==> src/rtl/usr_pkg.sv <==
// usr_pkg -- command and state encodings for universal_shift_register (rev 1.0)
`default_nettype none

package usr_pkg;

  typedef enum logic [2:0] {
    MODE_LOAD = 3'd0,
    MODE_SHL  = 3'd1,
    MODE_SHR  = 3'd2,
    MODE_ROL  = 3'd3,
    MODE_ROR  = 3'd4,
    MODE_ASR  = 3'd5
  } mode_t;

  typedef enum logic [0:0] {
    ST_IDLE  = 1'b0,
    ST_SHIFT = 1'b1
  } usr_state_t;

  // Encodings 6 and 7 are reserved and behave as no-ops.
  function automatic logic is_shift_mode(input logic [2:0] m);
    return (m >= 3'(MODE_SHL)) && (m <= 3'(MODE_ASR));
  endfunction

endpackage

`default_nettype wire

==> src/rtl/usr_step.sv <==
// usr_step -- combinational single-bit shift/rotate step (rev 1.0)
`default_nettype none

module usr_step
  import usr_pkg::*;
#(
  parameter int WIDTH = 8
) (
  input  logic [WIDTH-1:0] q,
  input  mode_t            mode,
  input  logic             serial_in_lsb,
  input  logic             serial_in_msb,
  output logic [WIDTH-1:0] q_next,
  output logic             bit_out
);

  always_comb begin
    q_next  = q;
    bit_out = 1'b0;
    case (mode)
      MODE_SHL: begin
        q_next  = {q[WIDTH-2:0], serial_in_lsb};
        bit_out = q[WIDTH-1];
      end
      MODE_SHR: begin
        q_next  = {serial_in_msb, q[WIDTH-1:1]};
        bit_out = q[0];
      end
      MODE_ROL: begin
        q_next  = {q[WIDTH-2:0], q[WIDTH-1]};
        bit_out = q[WIDTH-1];
      end
      MODE_ROR: begin
        q_next  = {q[0], q[WIDTH-1:1]};
        bit_out = q[0];
      end
      MODE_ASR: begin
        q_next  = {q[WIDTH-1], q[WIDTH-1:1]};
        bit_out = q[0];
      end
      default: begin
        q_next  = q;
        bit_out = 1'b0;
      end
    endcase
  end

endmodule

`default_nettype wire

==> src/rtl/universal_shift_register.sv <==
// universal_shift_register -- load / multi-step shift / rotate with start-busy-done handshake (rev 1.0)
`default_nettype none

module universal_shift_register
  import usr_pkg::*;
#(
  parameter int WIDTH = 8,
  parameter int CNT_W = $clog2(WIDTH + 1)
) (
  input  logic             clk,
  input  logic             reset,
  input  logic             start,
  input  logic [2:0]       mode,
  input  logic [CNT_W-1:0] shift_count,
  input  logic [WIDTH-1:0] parallel_in,
  input  logic             serial_in_lsb,
  input  logic             serial_in_msb,
  output logic [WIDTH-1:0] parallel_out,
  output logic             serial_out,
  output logic             busy,
  output logic             done
);

  usr_state_t       r_state;
  mode_t            r_mode;
  logic [CNT_W-1:0] r_cnt;
  logic [WIDTH-1:0] r_q;
  logic             r_sout;
  logic             r_busy;
  logic             r_done;

  logic [WIDTH-1:0] w_q_next;
  logic             w_bit_out;
  logic             w_last_step;

  usr_step #(
    .WIDTH(WIDTH)
  ) u_step (
    .q             (r_q),
    .mode          (r_mode),
    .serial_in_lsb (serial_in_lsb),
    .serial_in_msb (serial_in_msb),
    .q_next        (w_q_next),
    .bit_out       (w_bit_out)
  );

  assign w_last_step = (r_cnt == CNT_W'(1));

  always_ff @(posedge clk) begin
    if (reset) begin
      r_state <= ST_IDLE;
      r_mode  <= MODE_LOAD;
      r_cnt   <= '0;
      r_q     <= '0;
      r_sout  <= 1'b0;
      r_busy  <= 1'b0;
      r_done  <= 1'b0;
    end else begin
      r_done <= 1'b0;
      case (r_state)
        ST_IDLE: begin
          if (start) begin
            if (mode == 3'(MODE_LOAD)) begin
              r_q    <= parallel_in;
              r_done <= 1'b1;
            end else if (is_shift_mode(mode) && (shift_count != '0)) begin
              r_mode  <= mode_t'(mode);
              r_cnt   <= shift_count;
              r_busy  <= 1'b1;
              r_state <= ST_SHIFT;
            end else begin
              // Zero count or reserved mode: acknowledge without touching data.
              r_done <= 1'b1;
            end
          end
        end
        ST_SHIFT: begin
          r_q    <= w_q_next;
          r_sout <= w_bit_out;
          r_cnt  <= r_cnt - CNT_W'(1);
          if (w_last_step) begin
            r_busy  <= 1'b0;
            r_done  <= 1'b1;
            r_state <= ST_IDLE;
          end
        end
        default: begin
          r_busy  <= 1'b0;
          r_state <= ST_IDLE;
        end
      endcase
    end
  end

  assign parallel_out = r_q;
  assign serial_out   = r_sout;
  assign busy         = r_busy;
  assign done         = r_done;

endmodule

`default_nettype wire

==> config.mk <==
export PLATFORM = asap7
export DESIGN_NAME = universal_shift_register
export DESIGN_NICKNAME = d
export VERILOG_FILES = /design/src/rtl/usr_pkg.sv /design/src/rtl/usr_step.sv /design/src/rtl/universal_shift_register.sv
export SDC_FILE = /design/constraint.sdc
export NUM_CORES = 1
export LEC_CHECK = 0
export BUFFER_PORTS_ARGS = -buffer_cell BUFx2_ASAP7_75t_R
export CAP_MARGIN = 30
export CORE_UTILIZATION = 35
export CORNER = WC
export DETAILED_ROUTE_END_ITERATION = 16
export GPL_TIMING_DRIVEN = 0
export SETUP_SLACK_MARGIN = 10.0
export SKIP_LAST_GASP = 1
export SLEW_MARGIN = 20
export SYNTH_ARGS = -nofsm -noshare
export SYNTH_HDL_FRONTEND = slang
export SYNTH_SLANG_ARGS = --single-unit
==> constraint.sdc <==
# times in ps, capacitances in fF
create_clock -name clk -period 720 [get_ports clk]
set_input_delay 144 -clock clk [delete_from_list [all_inputs] [get_ports clk]]
set_output_delay 144 -clock clk [all_outputs]
set_load 2 [all_outputs]
==> metrics.md, run 1 <==
| Metric | Value |
|---|---|
| Worst Setup End Kind | flip-flop |
| R2R Path End | parallel_out[6] |
| Core Box Area | 50.04 µm² |
| Clock Tree Buf Depth | 2 |
| Top cells by count, synth | DFFHQNx1, OA211x2, INVx1 |
| Reg2reg start | r_mode[1] |
| Total track usage | 5.676% |
| Netlist cell types | 30 |
| Nets | 201 |
| Hold Path Stages | 1 |
| Kind of critical path | reg2reg |
| Synth top area share | 30.55% |
| Leakage | 286.0 nW |
| Worst hold path endpoint | serial_out |
| DRT M2 WL | 143 µm |
| Hold/Removal Path Class | reg2reg |
| Starting Density | 36.25% |
| Port Buffers | 29 |
| M3 Routed Length | 193 µm |
| Critical Path AT | 490 ps |
| Period utilization | 57.84% |
| Post-route insts no fill | 232 |
| Most numerous cell in the Yosys netlist | DFFHQNx1 |
| Final setup TNS | 0 ps |
| Vias in the first global route | 1408 |
| Final setup viols | 0 |
| Inst Count DP | 228 |
| DIE AREA | 84.60 µm² |
| Post-CTS setup buffer count | 0 |
| Internal reg-to-reg setup slack | 304 ps |
| Gpl congestion | 0.4881 |
| Post-CTS resize count | 0 |
| Chip width | 9.198 µm |
| Status | finished clean |
| Flip-flop and latch count after synthesis | 19 |
| Top-Level Pins | 31 |
| Detail-routed via count per cell | 6.159 |
| Sequential fraction of the synthesis area | 30.55% |
| Htree depth | 1 |
| CTS tree | done |
| Worst Tran Pin Value | 166.2 ps |
| Worst endpoint required time | 794 ps |
| Fillers | 270 |
| Inserted Clock Buffers | 3 |
| Ys Warns | 1 |
| Largest net degree at the start of global routing | 12 |
| Highest achievable clock rate | 2401 MHz |
| First-pass DRT Iterations | 2 |
| Global-route wire length before repair | 625 µm |
| Area grow syn2layout | 22.34% |
| CP Launch Type | flip-flop |
| Post-synth top flop | DFFHQNx1 |
| Synth Instances | 147 |
| Row cnt | 26 |
| Power per Cell Area | 3249 nW/µm² |
| Unrepaired setup endpoints after global routing | false |
| DRC | 0 |
| Largest vdd supply drop | 0.8463 mV |
| DRT Wirelength | 380 µm |
| Fraction of registers with async set/reset | 0% |
| Area leader, netlist | DFFHQNx1 |
| Diodes inserted | 0 |
| Min-delay src | serial_out |
| Max Cap Viol | 0 |
| Cell Area, Synth | 18.14 µm² |
| Placed inst area | 21.77 µm² |
| Synth top area cells | DFFHQNx1, OA211x2, OR3x1 |
| Max transition margin | 48.07% |
| Crit-path max FO | 8 |
| Slew Viols, Final | 0 |
| Syn_nets | 167 |
| Die height | 9.198 µm |
| Worst skew pair latency | 70 ps |
| Total global routing overflow | 0 |
| Mean Syn Cell Area | 0.1234 µm² |
| Clk_skew | 5.410 ps |
| Hold Fails Final Rpt | 0 |
| Cell count of the worst reg-to-reg path | 6 |
| Hold-fix buffers at CTS | 0 |
| Share of cells above drive strength 1 | 50.00% |
| Worst-path clk slew | 56 ps |
| Root Driver | BUFx2 |
| Crit path time final | 416.4 ps |
| DRT iter0 DRCs | 48 |
| Vias after detailed routing | 1429 |
| Dpl hpwl | 295.5 µm |
| Final design area excluding fillers | 22.19 µm² |
| Post-route ant nets | 0 |
| Clock Sinks | 19 |
| WL M4 | 24 µm |
| Mean routed wirelength per cell | 1.638 µm |
final cells by class:
cell class,instances,area (µm²),area share (%)
multi-input combinational,93,10.15,45.73
sequential,19,5.540,24.97
timing repair buffer,29,2.114,9.527
buffer,15,1.531,6.899
tap,52,1.516,6.833
inverter,20,0.9185,4.139
clock buffer,4,0.4228,1.905
report_power, final:
group | total, mW | switching (mW) | internal [mW]
Sequential | 0.0301 | 0.00201 | 0.0281
Combinational | 0.0258 | 0.0110 | 0.0146
Clock | 0.0162 | 0.00825 | 0.00792
Total | 0.0721 | 0.0212 | 0.0506
registers in the layout (all words and copies together) (netlist names):
register,count
parallel_out,8
serial_out,1
done,1
r_state,1
r_cnt,4
r_mode,3
busy,1
worst max-delay path: stages, from the launching register on:
cell and delay, ps:
DFFHQNx1 118, AND3x1 41, AOI211x1 79, NOR2x2 60, AO21x1 43, OA211x2 50
BUFx6f 27
cells in the final DEF, fill, tap and decap left out, types with 4 or more instances in the layout:
cell	instances
DFFHQNx1	19
OA211x2	18
AND2x2	4
OR3x1	14
NOR2x1	5
BUFx2	41
OA21x2	5
INVx1	17
AO21x1	11
AND3x1	6
NAND2x1	4
BUFx6f	6
per-layer routing:
layer | global-route usage [%] | vias to the layer above | share of wire (%)
M4 | 2.092 | 17 | 6.3
M1 | - | 582 | -
M5 | 1.838 | 0 | 4.7
M3 | 11.89 | 70 | 51
M7 | 0 | - | 0
M6 | 0 | 0 | 0
M2 | 11.61 | 760 | 38
cell families after synthesis:
logic type             Yosys count  synth area share, %
buffers and inverters           35                13.50
XOR/XNOR                         4                3.537
flip-flops                      19                30.55
AO/OA/AOI/OAI                   44                27.89
AND/OR/NAND/NOR                 45                24.52
worst max-delay path by stage:
stage	end	depth (start not counted)	startpoint	slack [ps]
global route	parallel_out[5]	6	r_mode[1]	285
floorplan	parallel_out[4]	6	mode[2]	308
CTS	parallel_out[1]	6	r_mode[1]	297
detailed placement	parallel_out[6]	7	mode[2]	252
global placement	parallel_out[6]	7	mode[2]	252
finish	parallel_out[6]	6	r_mode[1]	304
through the flow:
stage          power (mW)  util, %  hold WS (ps)  setup WS, ps
6_report          0.07209    44.35         88.06         303.6
5_1_grt           0.07454    44.35         92.17         284.9
4_1_cts           0.07266    44.35         89.44         297.5
3_5_place_dp      0.05708    43.50         88.31         251.8
3_3_place_gp      0.05688    43.50         89.08         252.2
2_1_floorplan     0.05204        -         84.26         307.6
Power figures use the tool's default switching activity.
==> run 2: changes to the inputs <==
==> constraint.sdc (replaced) <==
# times in ps, capacitances in fF
create_clock -name clk -period 435 [get_ports clk]
set_input_delay 87 -clock clk [delete_from_list [all_inputs] [get_ports clk]]
set_output_delay 87 -clock clk [all_outputs]
set_load 2 [all_outputs]
==> metrics.md, run 2 (synthesis gave the netlist of run 1 again) <==
| Metric | Value |
|---|---|
| Diodes inserted | 0 |
| Area grow syn2layout | 22.83% |
| Root Driver | BUFx2 |
| Dpl hpwl | 295.5 µm |
| Post-CTS setup buffer count | 0 |
| CP Launch Type | flip-flop |
| Die height | 9.198 µm |
| Psw | 35.05 µW |
| Hold Fails Final Rpt | 0 |
| Global-route wire length before repair | 625 µm |
| Port Buffers | 29 |
| Slew Viols, Final | 0 |
| Clock Sinks | 19 |
| Worst Setup End Kind | flip-flop |
| Unrepaired setup endpoints after global routing | false |
| Kind of critical path | reg2reg |
| First-pass DRT Iterations | 3 |
| Power per Cell Area | 5349 nW/µm² |
| Slowest cell on crit path | DFFHQNx1 |
| Worst endpoint required time | 507 ps |
| Total global routing overflow | 0 |
| Vias in the first global route | 1408 |
| Highest achievable clock rate | 2482 MHz |
| Final setup viols | 0 |
| WL M4 | 26 µm |
| Net Sw Frac | 29.42% |
| Clock power frac | 22.3% |
| Htree depth | 1 |
| M3 Routed Length | 194 µm |
| Placed inst area | 21.77 µm² |
| Total track usage | 5.676% |
| DRT iter0 DRCs | 51 |
| Max Cap Viol | 0 |
| Comb power frac | 35.9% |
| Final design area excluding fillers | 22.28 µm² |
| Hold/Removal Path Class | in2reg |
| CP max stage delay | 124 ps |
| Int Pwr | 83.82 µW |
| Row cnt | 26 |
| Chip width | 9.198 µm |
| Hold-fix buffers at CTS | 0 |
| DRC | 0 |
| Clk_skew | 5.782 ps |
| CP Cell Sequence | INVx2 -> NOR3x2 -> AO21x1 -> OA211x2 -> AO32x1 -> BUFx2 |
| DIE AREA | 84.60 µm² |
| Mean routed wirelength per cell | 1.627 µm |
| Inserted Clock Buffers | 3 |
| Worst skew pair latency | 69 ps |
| Largest net degree at the start of global routing | 12 |
| DRT Wirelength | 379 µm |
| Vias after detailed routing | 1459 |
| Crit path time final | 403.0 ps |
| Share of cells above drive strength 1 | 50.28% |
| Critical Path AT | 475 ps |
| Leakage | 288.8 nW |
| DRT M2 WL | 139 µm |
| Final setup TNS | 0 ps |
| Starting Density | 36.25% |
| Top-Level Pins | 31 |
| Crit-path max FO | 10 |
| Core Box Area | 50.04 µm² |
| Most common cell after layout, fill and taps aside | BUFx2 |
| Fillers | 274 |
| Worst Tran Pin Value | 96.75 ps |
| Part of the power in registers | 41.8% |
| Post-route ant nets | 0 |
| Post-CTS resize count | 0 |
| Largest vdd supply drop | 1.392 mV |
| CTS tree | done |
| Commonest non-fill, non-tap cells in the layout | BUFx2, DFFHQNx1, OA211x2 |
| Max transition margin | 69.77% |
| Clock Tree Buf Depth | 2 |
| Nets | 202 |
| Detail-routed via count per cell | 6.262 |
| Largest register FFs | 8 |
| Status | finished clean |
| Worst-path clk slew | 56 ps |
| Period utilization | 92.64% |
| Gpl congestion | 0.4881 |
run 2: per-stage QoR:
step / setup slack, ps / cells / total power, mW / utilization (%) / hold WS (ps)
after floorplan: 59.84 / 147 / 0.08598 / - / 84.26
after global placement: 23.06 / 228 / 0.09396 / 43.50 / 89.08
after detailed placement: 19.71 / 228 / 0.09429 / 43.50 / 88.31
after CTS: 12.46 / 232 / 0.1201 / 44.35 / 43.01
after global routing: 17.45 / 233 / 0.1234 / 44.52 / 41.01
final: 32.02 / 233 / 0.1192 / 44.52 / 43.38
run 2: layout make-up:
| cell class | instances | area (µm²) | area share (%) |
|---|---|---|---|
| repair buffers | 30 | 2.202 | 9.882 |
| inverters | 20 | 0.9185 | 4.123 |
| plain buffers | 15 | 1.531 | 6.872 |
| well taps | 52 | 1.516 | 6.806 |
| flip-flops and latches | 19 | 5.540 | 24.87 |
| clock buffers | 4 | 0.4228 | 1.898 |
| multi-input cells | 93 | 10.15 | 45.55 |
run 2: worst paths after layout:
| check | slack (ps) | depth (start not counted) | startpoint | to |
|---|---|---|---|---|
| worst max-delay path | 32 | 6 | r_state | parallel_out[7] |
| worst min-delay path | 43 | 2 | reset | serial_out |
| worst max register to register | 32 | 6 | r_state | parallel_out[7] |
| worst min register to register | 88 | 1 | serial_out | serial_out |
run 2: critical path, delay by kind of cell (launching register included):
kind	cells	cell delay [ps]
simple gates	1	52
buf+inv	2	83
compound gates	3	143
flops	1	124
run 2: power groups by stage:
stage | Sequential (mW) | Clock, mW | Combinational, mW
5_1_grt | 0.0502 | 0.0284 | 0.0447
6_report | 0.0498 | 0.0266 | 0.0428
3_3_place_gp | 0.0516 | 0 | 0.0424
2_1_floorplan | 0.0511 | 0 | 0.0348
4_1_cts | 0.0499 | 0.0274 | 0.0428
3_5_place_dp | 0.0516 | 0 | 0.0427
run 2: layer usage:
| metal | vias to the layer above | share of wire [%] | GRT usage (%) |
|---|---|---|---|
| M7 | - | 0 | 0 |
| M6 | 0 | 0 | 0 |
| M5 | 0 | 4.7 | 1.838 |
| M4 | 19 | 6.9 | 2.092 |
| M3 | 73 | 51 | 11.89 |
| M2 | 783 | 37 | 11.61 |
| M1 | 584 | - | - |
==> run 3: changes to the inputs <==
--- a/config.mk
+++ b/config.mk
@@ -5,6 +5,7 @@
 export SDC_FILE = /design/constraint.sdc
 export NUM_CORES = 1
 export LEC_CHECK = 0
+export ABC_AREA = 1
 export BUFFER_PORTS_ARGS = -buffer_cell BUFx2_ASAP7_75t_R
 export CAP_MARGIN = 30
 export CORE_UTILIZATION = 35
==> metrics.md, run 3 <==
| Metric | Value |
|---|---|
| Status | finished clean |
| Gpl congestion | 0.4875 |
| CTS tree | done |
| Unrepaired setup endpoints after global routing | false |
| Vias in the first global route | 1446 |
| Sequential fraction of the synthesis area | 26.48% |
| Area grow syn2layout | 19.65% |
| Leakage | 269.9 nW |
| Crit path time final | 369.6 ps |
| Top cells by count, synth | INVx1, AOI21x1, OAI21x1 |
| Detail-routed via count per cell | 5.703 |
| Top-Level Pins | 31 |
| Comb power frac | 39.1% |
| Critical Path AT | 419 ps |
| Placed inst area | 24.74 µm² |
| Clock Sinks | 19 |
| Mean Syn Cell Area | 0.1189 µm² |
| Period utilization | 84.97% |
| Commonest non-fill, non-tap cells in the layout | BUFx2, INVx1, AOI21x1 |
| Int Pwr | 72.16 µW |
| Worst skew pair latency | 69 ps |
| Cell count of the worst reg-to-reg path | 7 |
| Worst-path clk slew | 48 ps |
| Netlist cell types | 25 |
| Diodes inserted | 0 |
| Inserted Clock Buffers | 3 |
| Part of the power in registers | 43.6% |
| Worst endpoint required time | 485 ps |
| First-pass DRT Iterations | 2 |
| Largest register FFs | 8 |
| Largest vdd supply drop | 1.157 mV |
| Post-synthesis adder-cell area fraction | 0% |
| Vias after detailed routing | 1517 |
| Chip width | 9.731 µm |
| Clock power frac | 17.4% |
| Most numerous cell in the Yosys netlist | INVx1 |
| DRT M2 WL | 164 µm |
| Final setup TNS | 0 ps |
| Net Sw Frac | 36.72% |
| DRT Wirelength | 371 µm |
| Most common cell after layout, fill and taps aside | BUFx2 |
| Post-CTS setup buffer count | 0 |
| Hold Slack | 49.60 ps |
| Worst setup path start | r_mode[2] |
| Worst Tran Pin Value | 104.1 ps |
| Area leader, netlist | DFFHQNx1 |
| Post-route ant nets | 0 |
| Die height | 9.731 µm |
| Max transition margin | 67.48% |
| Simple-gate share of the synthesized area | 34.49% |
| Hold/Removal Path Class | in2reg |
| Internal reg-to-reg setup slack | 65 ps |
| Power per Cell Area | 4572 nW/µm² |
| Slew Viols, Final | 0 |
| DRT iter0 DRCs | 2 |
| Starting Density | 36.09% |
| Max Cap Viol | 0 |
| Psw | 42.04 µW |
| Synth Instances | 176 |
| Final design area excluding fillers | 25.03 µm² |
| Final setup viols | 0 |
| Syn_nets | 196 |
| Pwr Total | 114.5 µW |
| Fraction of registers with async set/reset | 0% |
| Synth top area share | 26.48% |
| Dpl hpwl | 306.1 µm |
| Total global routing overflow | 0 |
| Nets | 231 |
| Worst hold path endpoint | r_cnt[3] |
| WL M4 | 24 µm |
| Cell Area, Synth | 20.92 µm² |
| M3 Routed Length | 171 µm |
| Xor and xnor area share after synthesis | 1.533% |
| Reg2reg start | r_mode[2] |
| Post-synth top flop | DFFHQNx1 |
| Htree depth | 1 |
| Clk_skew | 7.619 ps |
| Hold-fix buffers at CTS | 0 |
| Port Buffers | 30 |
| Total track usage | 5.105% |
| Clock Tree Buf Depth | 2 |
| Core Box Area | 57.97 µm² |
| Largest family of logic cells by synthesized area | simple AND/OR/NAND/NOR gates |
| Hold Path Stages | 3 |
| Ys Warns | 1 |
| Highest achievable clock rate | 2705 MHz |
| Crit-path max FO | 10 |
| CP Launch Type | flip-flop |
| R2R Path End | parallel_out[3] |
| Mean routed wirelength per cell | 1.395 µm |
| Worst Setup End Kind | flip-flop |
| Largest net degree at the start of global routing | 11 |
| Hold Fails Final Rpt | 0 |
| Kind of critical path | reg2reg |
| Root Driver | BUFx2 |
| DRC | 0 |
| Flip-flop and latch count after synthesis | 19 |
| Synth top area cells | DFFHQNx1, AOI21x1, OAI21x1 |
| DIE AREA | 94.69 µm² |
| Min-delay src | shift_count[3] |
| Post-CTS resize count | 0 |
| Compound-Gate Fraction of Synth Area | 28.01% |
| Row cnt | 28 |
| Global-route wire length before repair | 632 µm |
| Share of cells above drive strength 1 | 31.43% |
==> run 3: cell count changes in the layout (fill, tap and decap cells not counted), sizes merged, moves of 11 or more <==
cell	previous run	this run
NAND2	5	19
AND2	4	15
OR3	15	2
OA211	18	0
AOI21	2	21
OAI21	0	20
NOR2	6	21
==> run 3: area by class of cell <==
class,count,area [µm²]
fillers,329,32.94
multi-input cells,122,13.40
flip-flops and latches,19,5.540
repair buffers,30,2.187
well taps,56,1.633
inverters,29,1.385
plain buffers,6,0.5978
clock buffers,4,0.2916
==> run 3: kinds of logic (layout without fill, tap and decap cells) <==
kind of cell	Yosys count	after routing
AND/OR/NAND/NOR	71	71
AO/OA/AOI/OAI	49	49
buffers and inverters	35	69
flip-flops	19	19
XOR/XNOR	2	2
==> run 3: worst max-delay path by stage <==
stage	end	slack, ps
floorplan	parallel_out[2]	94
global placement	parallel_out[6]	65
detailed placement	parallel_out[1]	66
CTS	parallel_out[1]	59
global route	parallel_out[2]	44
finish	parallel_out[3]	65
==> run 3: power groups by stage <==
stage          registers (mW)  clock network [mW]  logic (mW)
6_report               0.0499              0.0199      0.0447
3_3_place_gp           0.0516                   0      0.0453
5_1_grt                0.0502              0.0212      0.0476
4_1_cts                0.0499              0.0205      0.0454
3_5_place_dp           0.0516                   0      0.0453
2_1_floorplan          0.0513                   0      0.0362
==> run 3: through the flow <==
step,util (%),cells,setup WS [ps]
finish,43.18,266,65.36
detailed placement,42.68,262,65.64
CTS,43.18,266,59.13
global route,43.18,266,43.72
global placement,42.68,262,65.45
floorplan,-,176,94.32
==> run 3: per-layer routing <==
metal	track usage, %	up-vias	share of wire, %
M1	-	630	-
M2	11.68	808	44
M3	9.741	66	46
M4	2.024	13	6.5
M5	1.319	0	3.0
M6	0	0	0
M7	0	-	0
==> run 3: critical path: stages, from the launching register on <==
cell	delay, ps
DFFHQNx1	126
INVx4	32
OAI21x1	32
NOR2x2	27
AOI21x1	42
BUFx6f	48
OAI21x1	19
AOI21x1	23
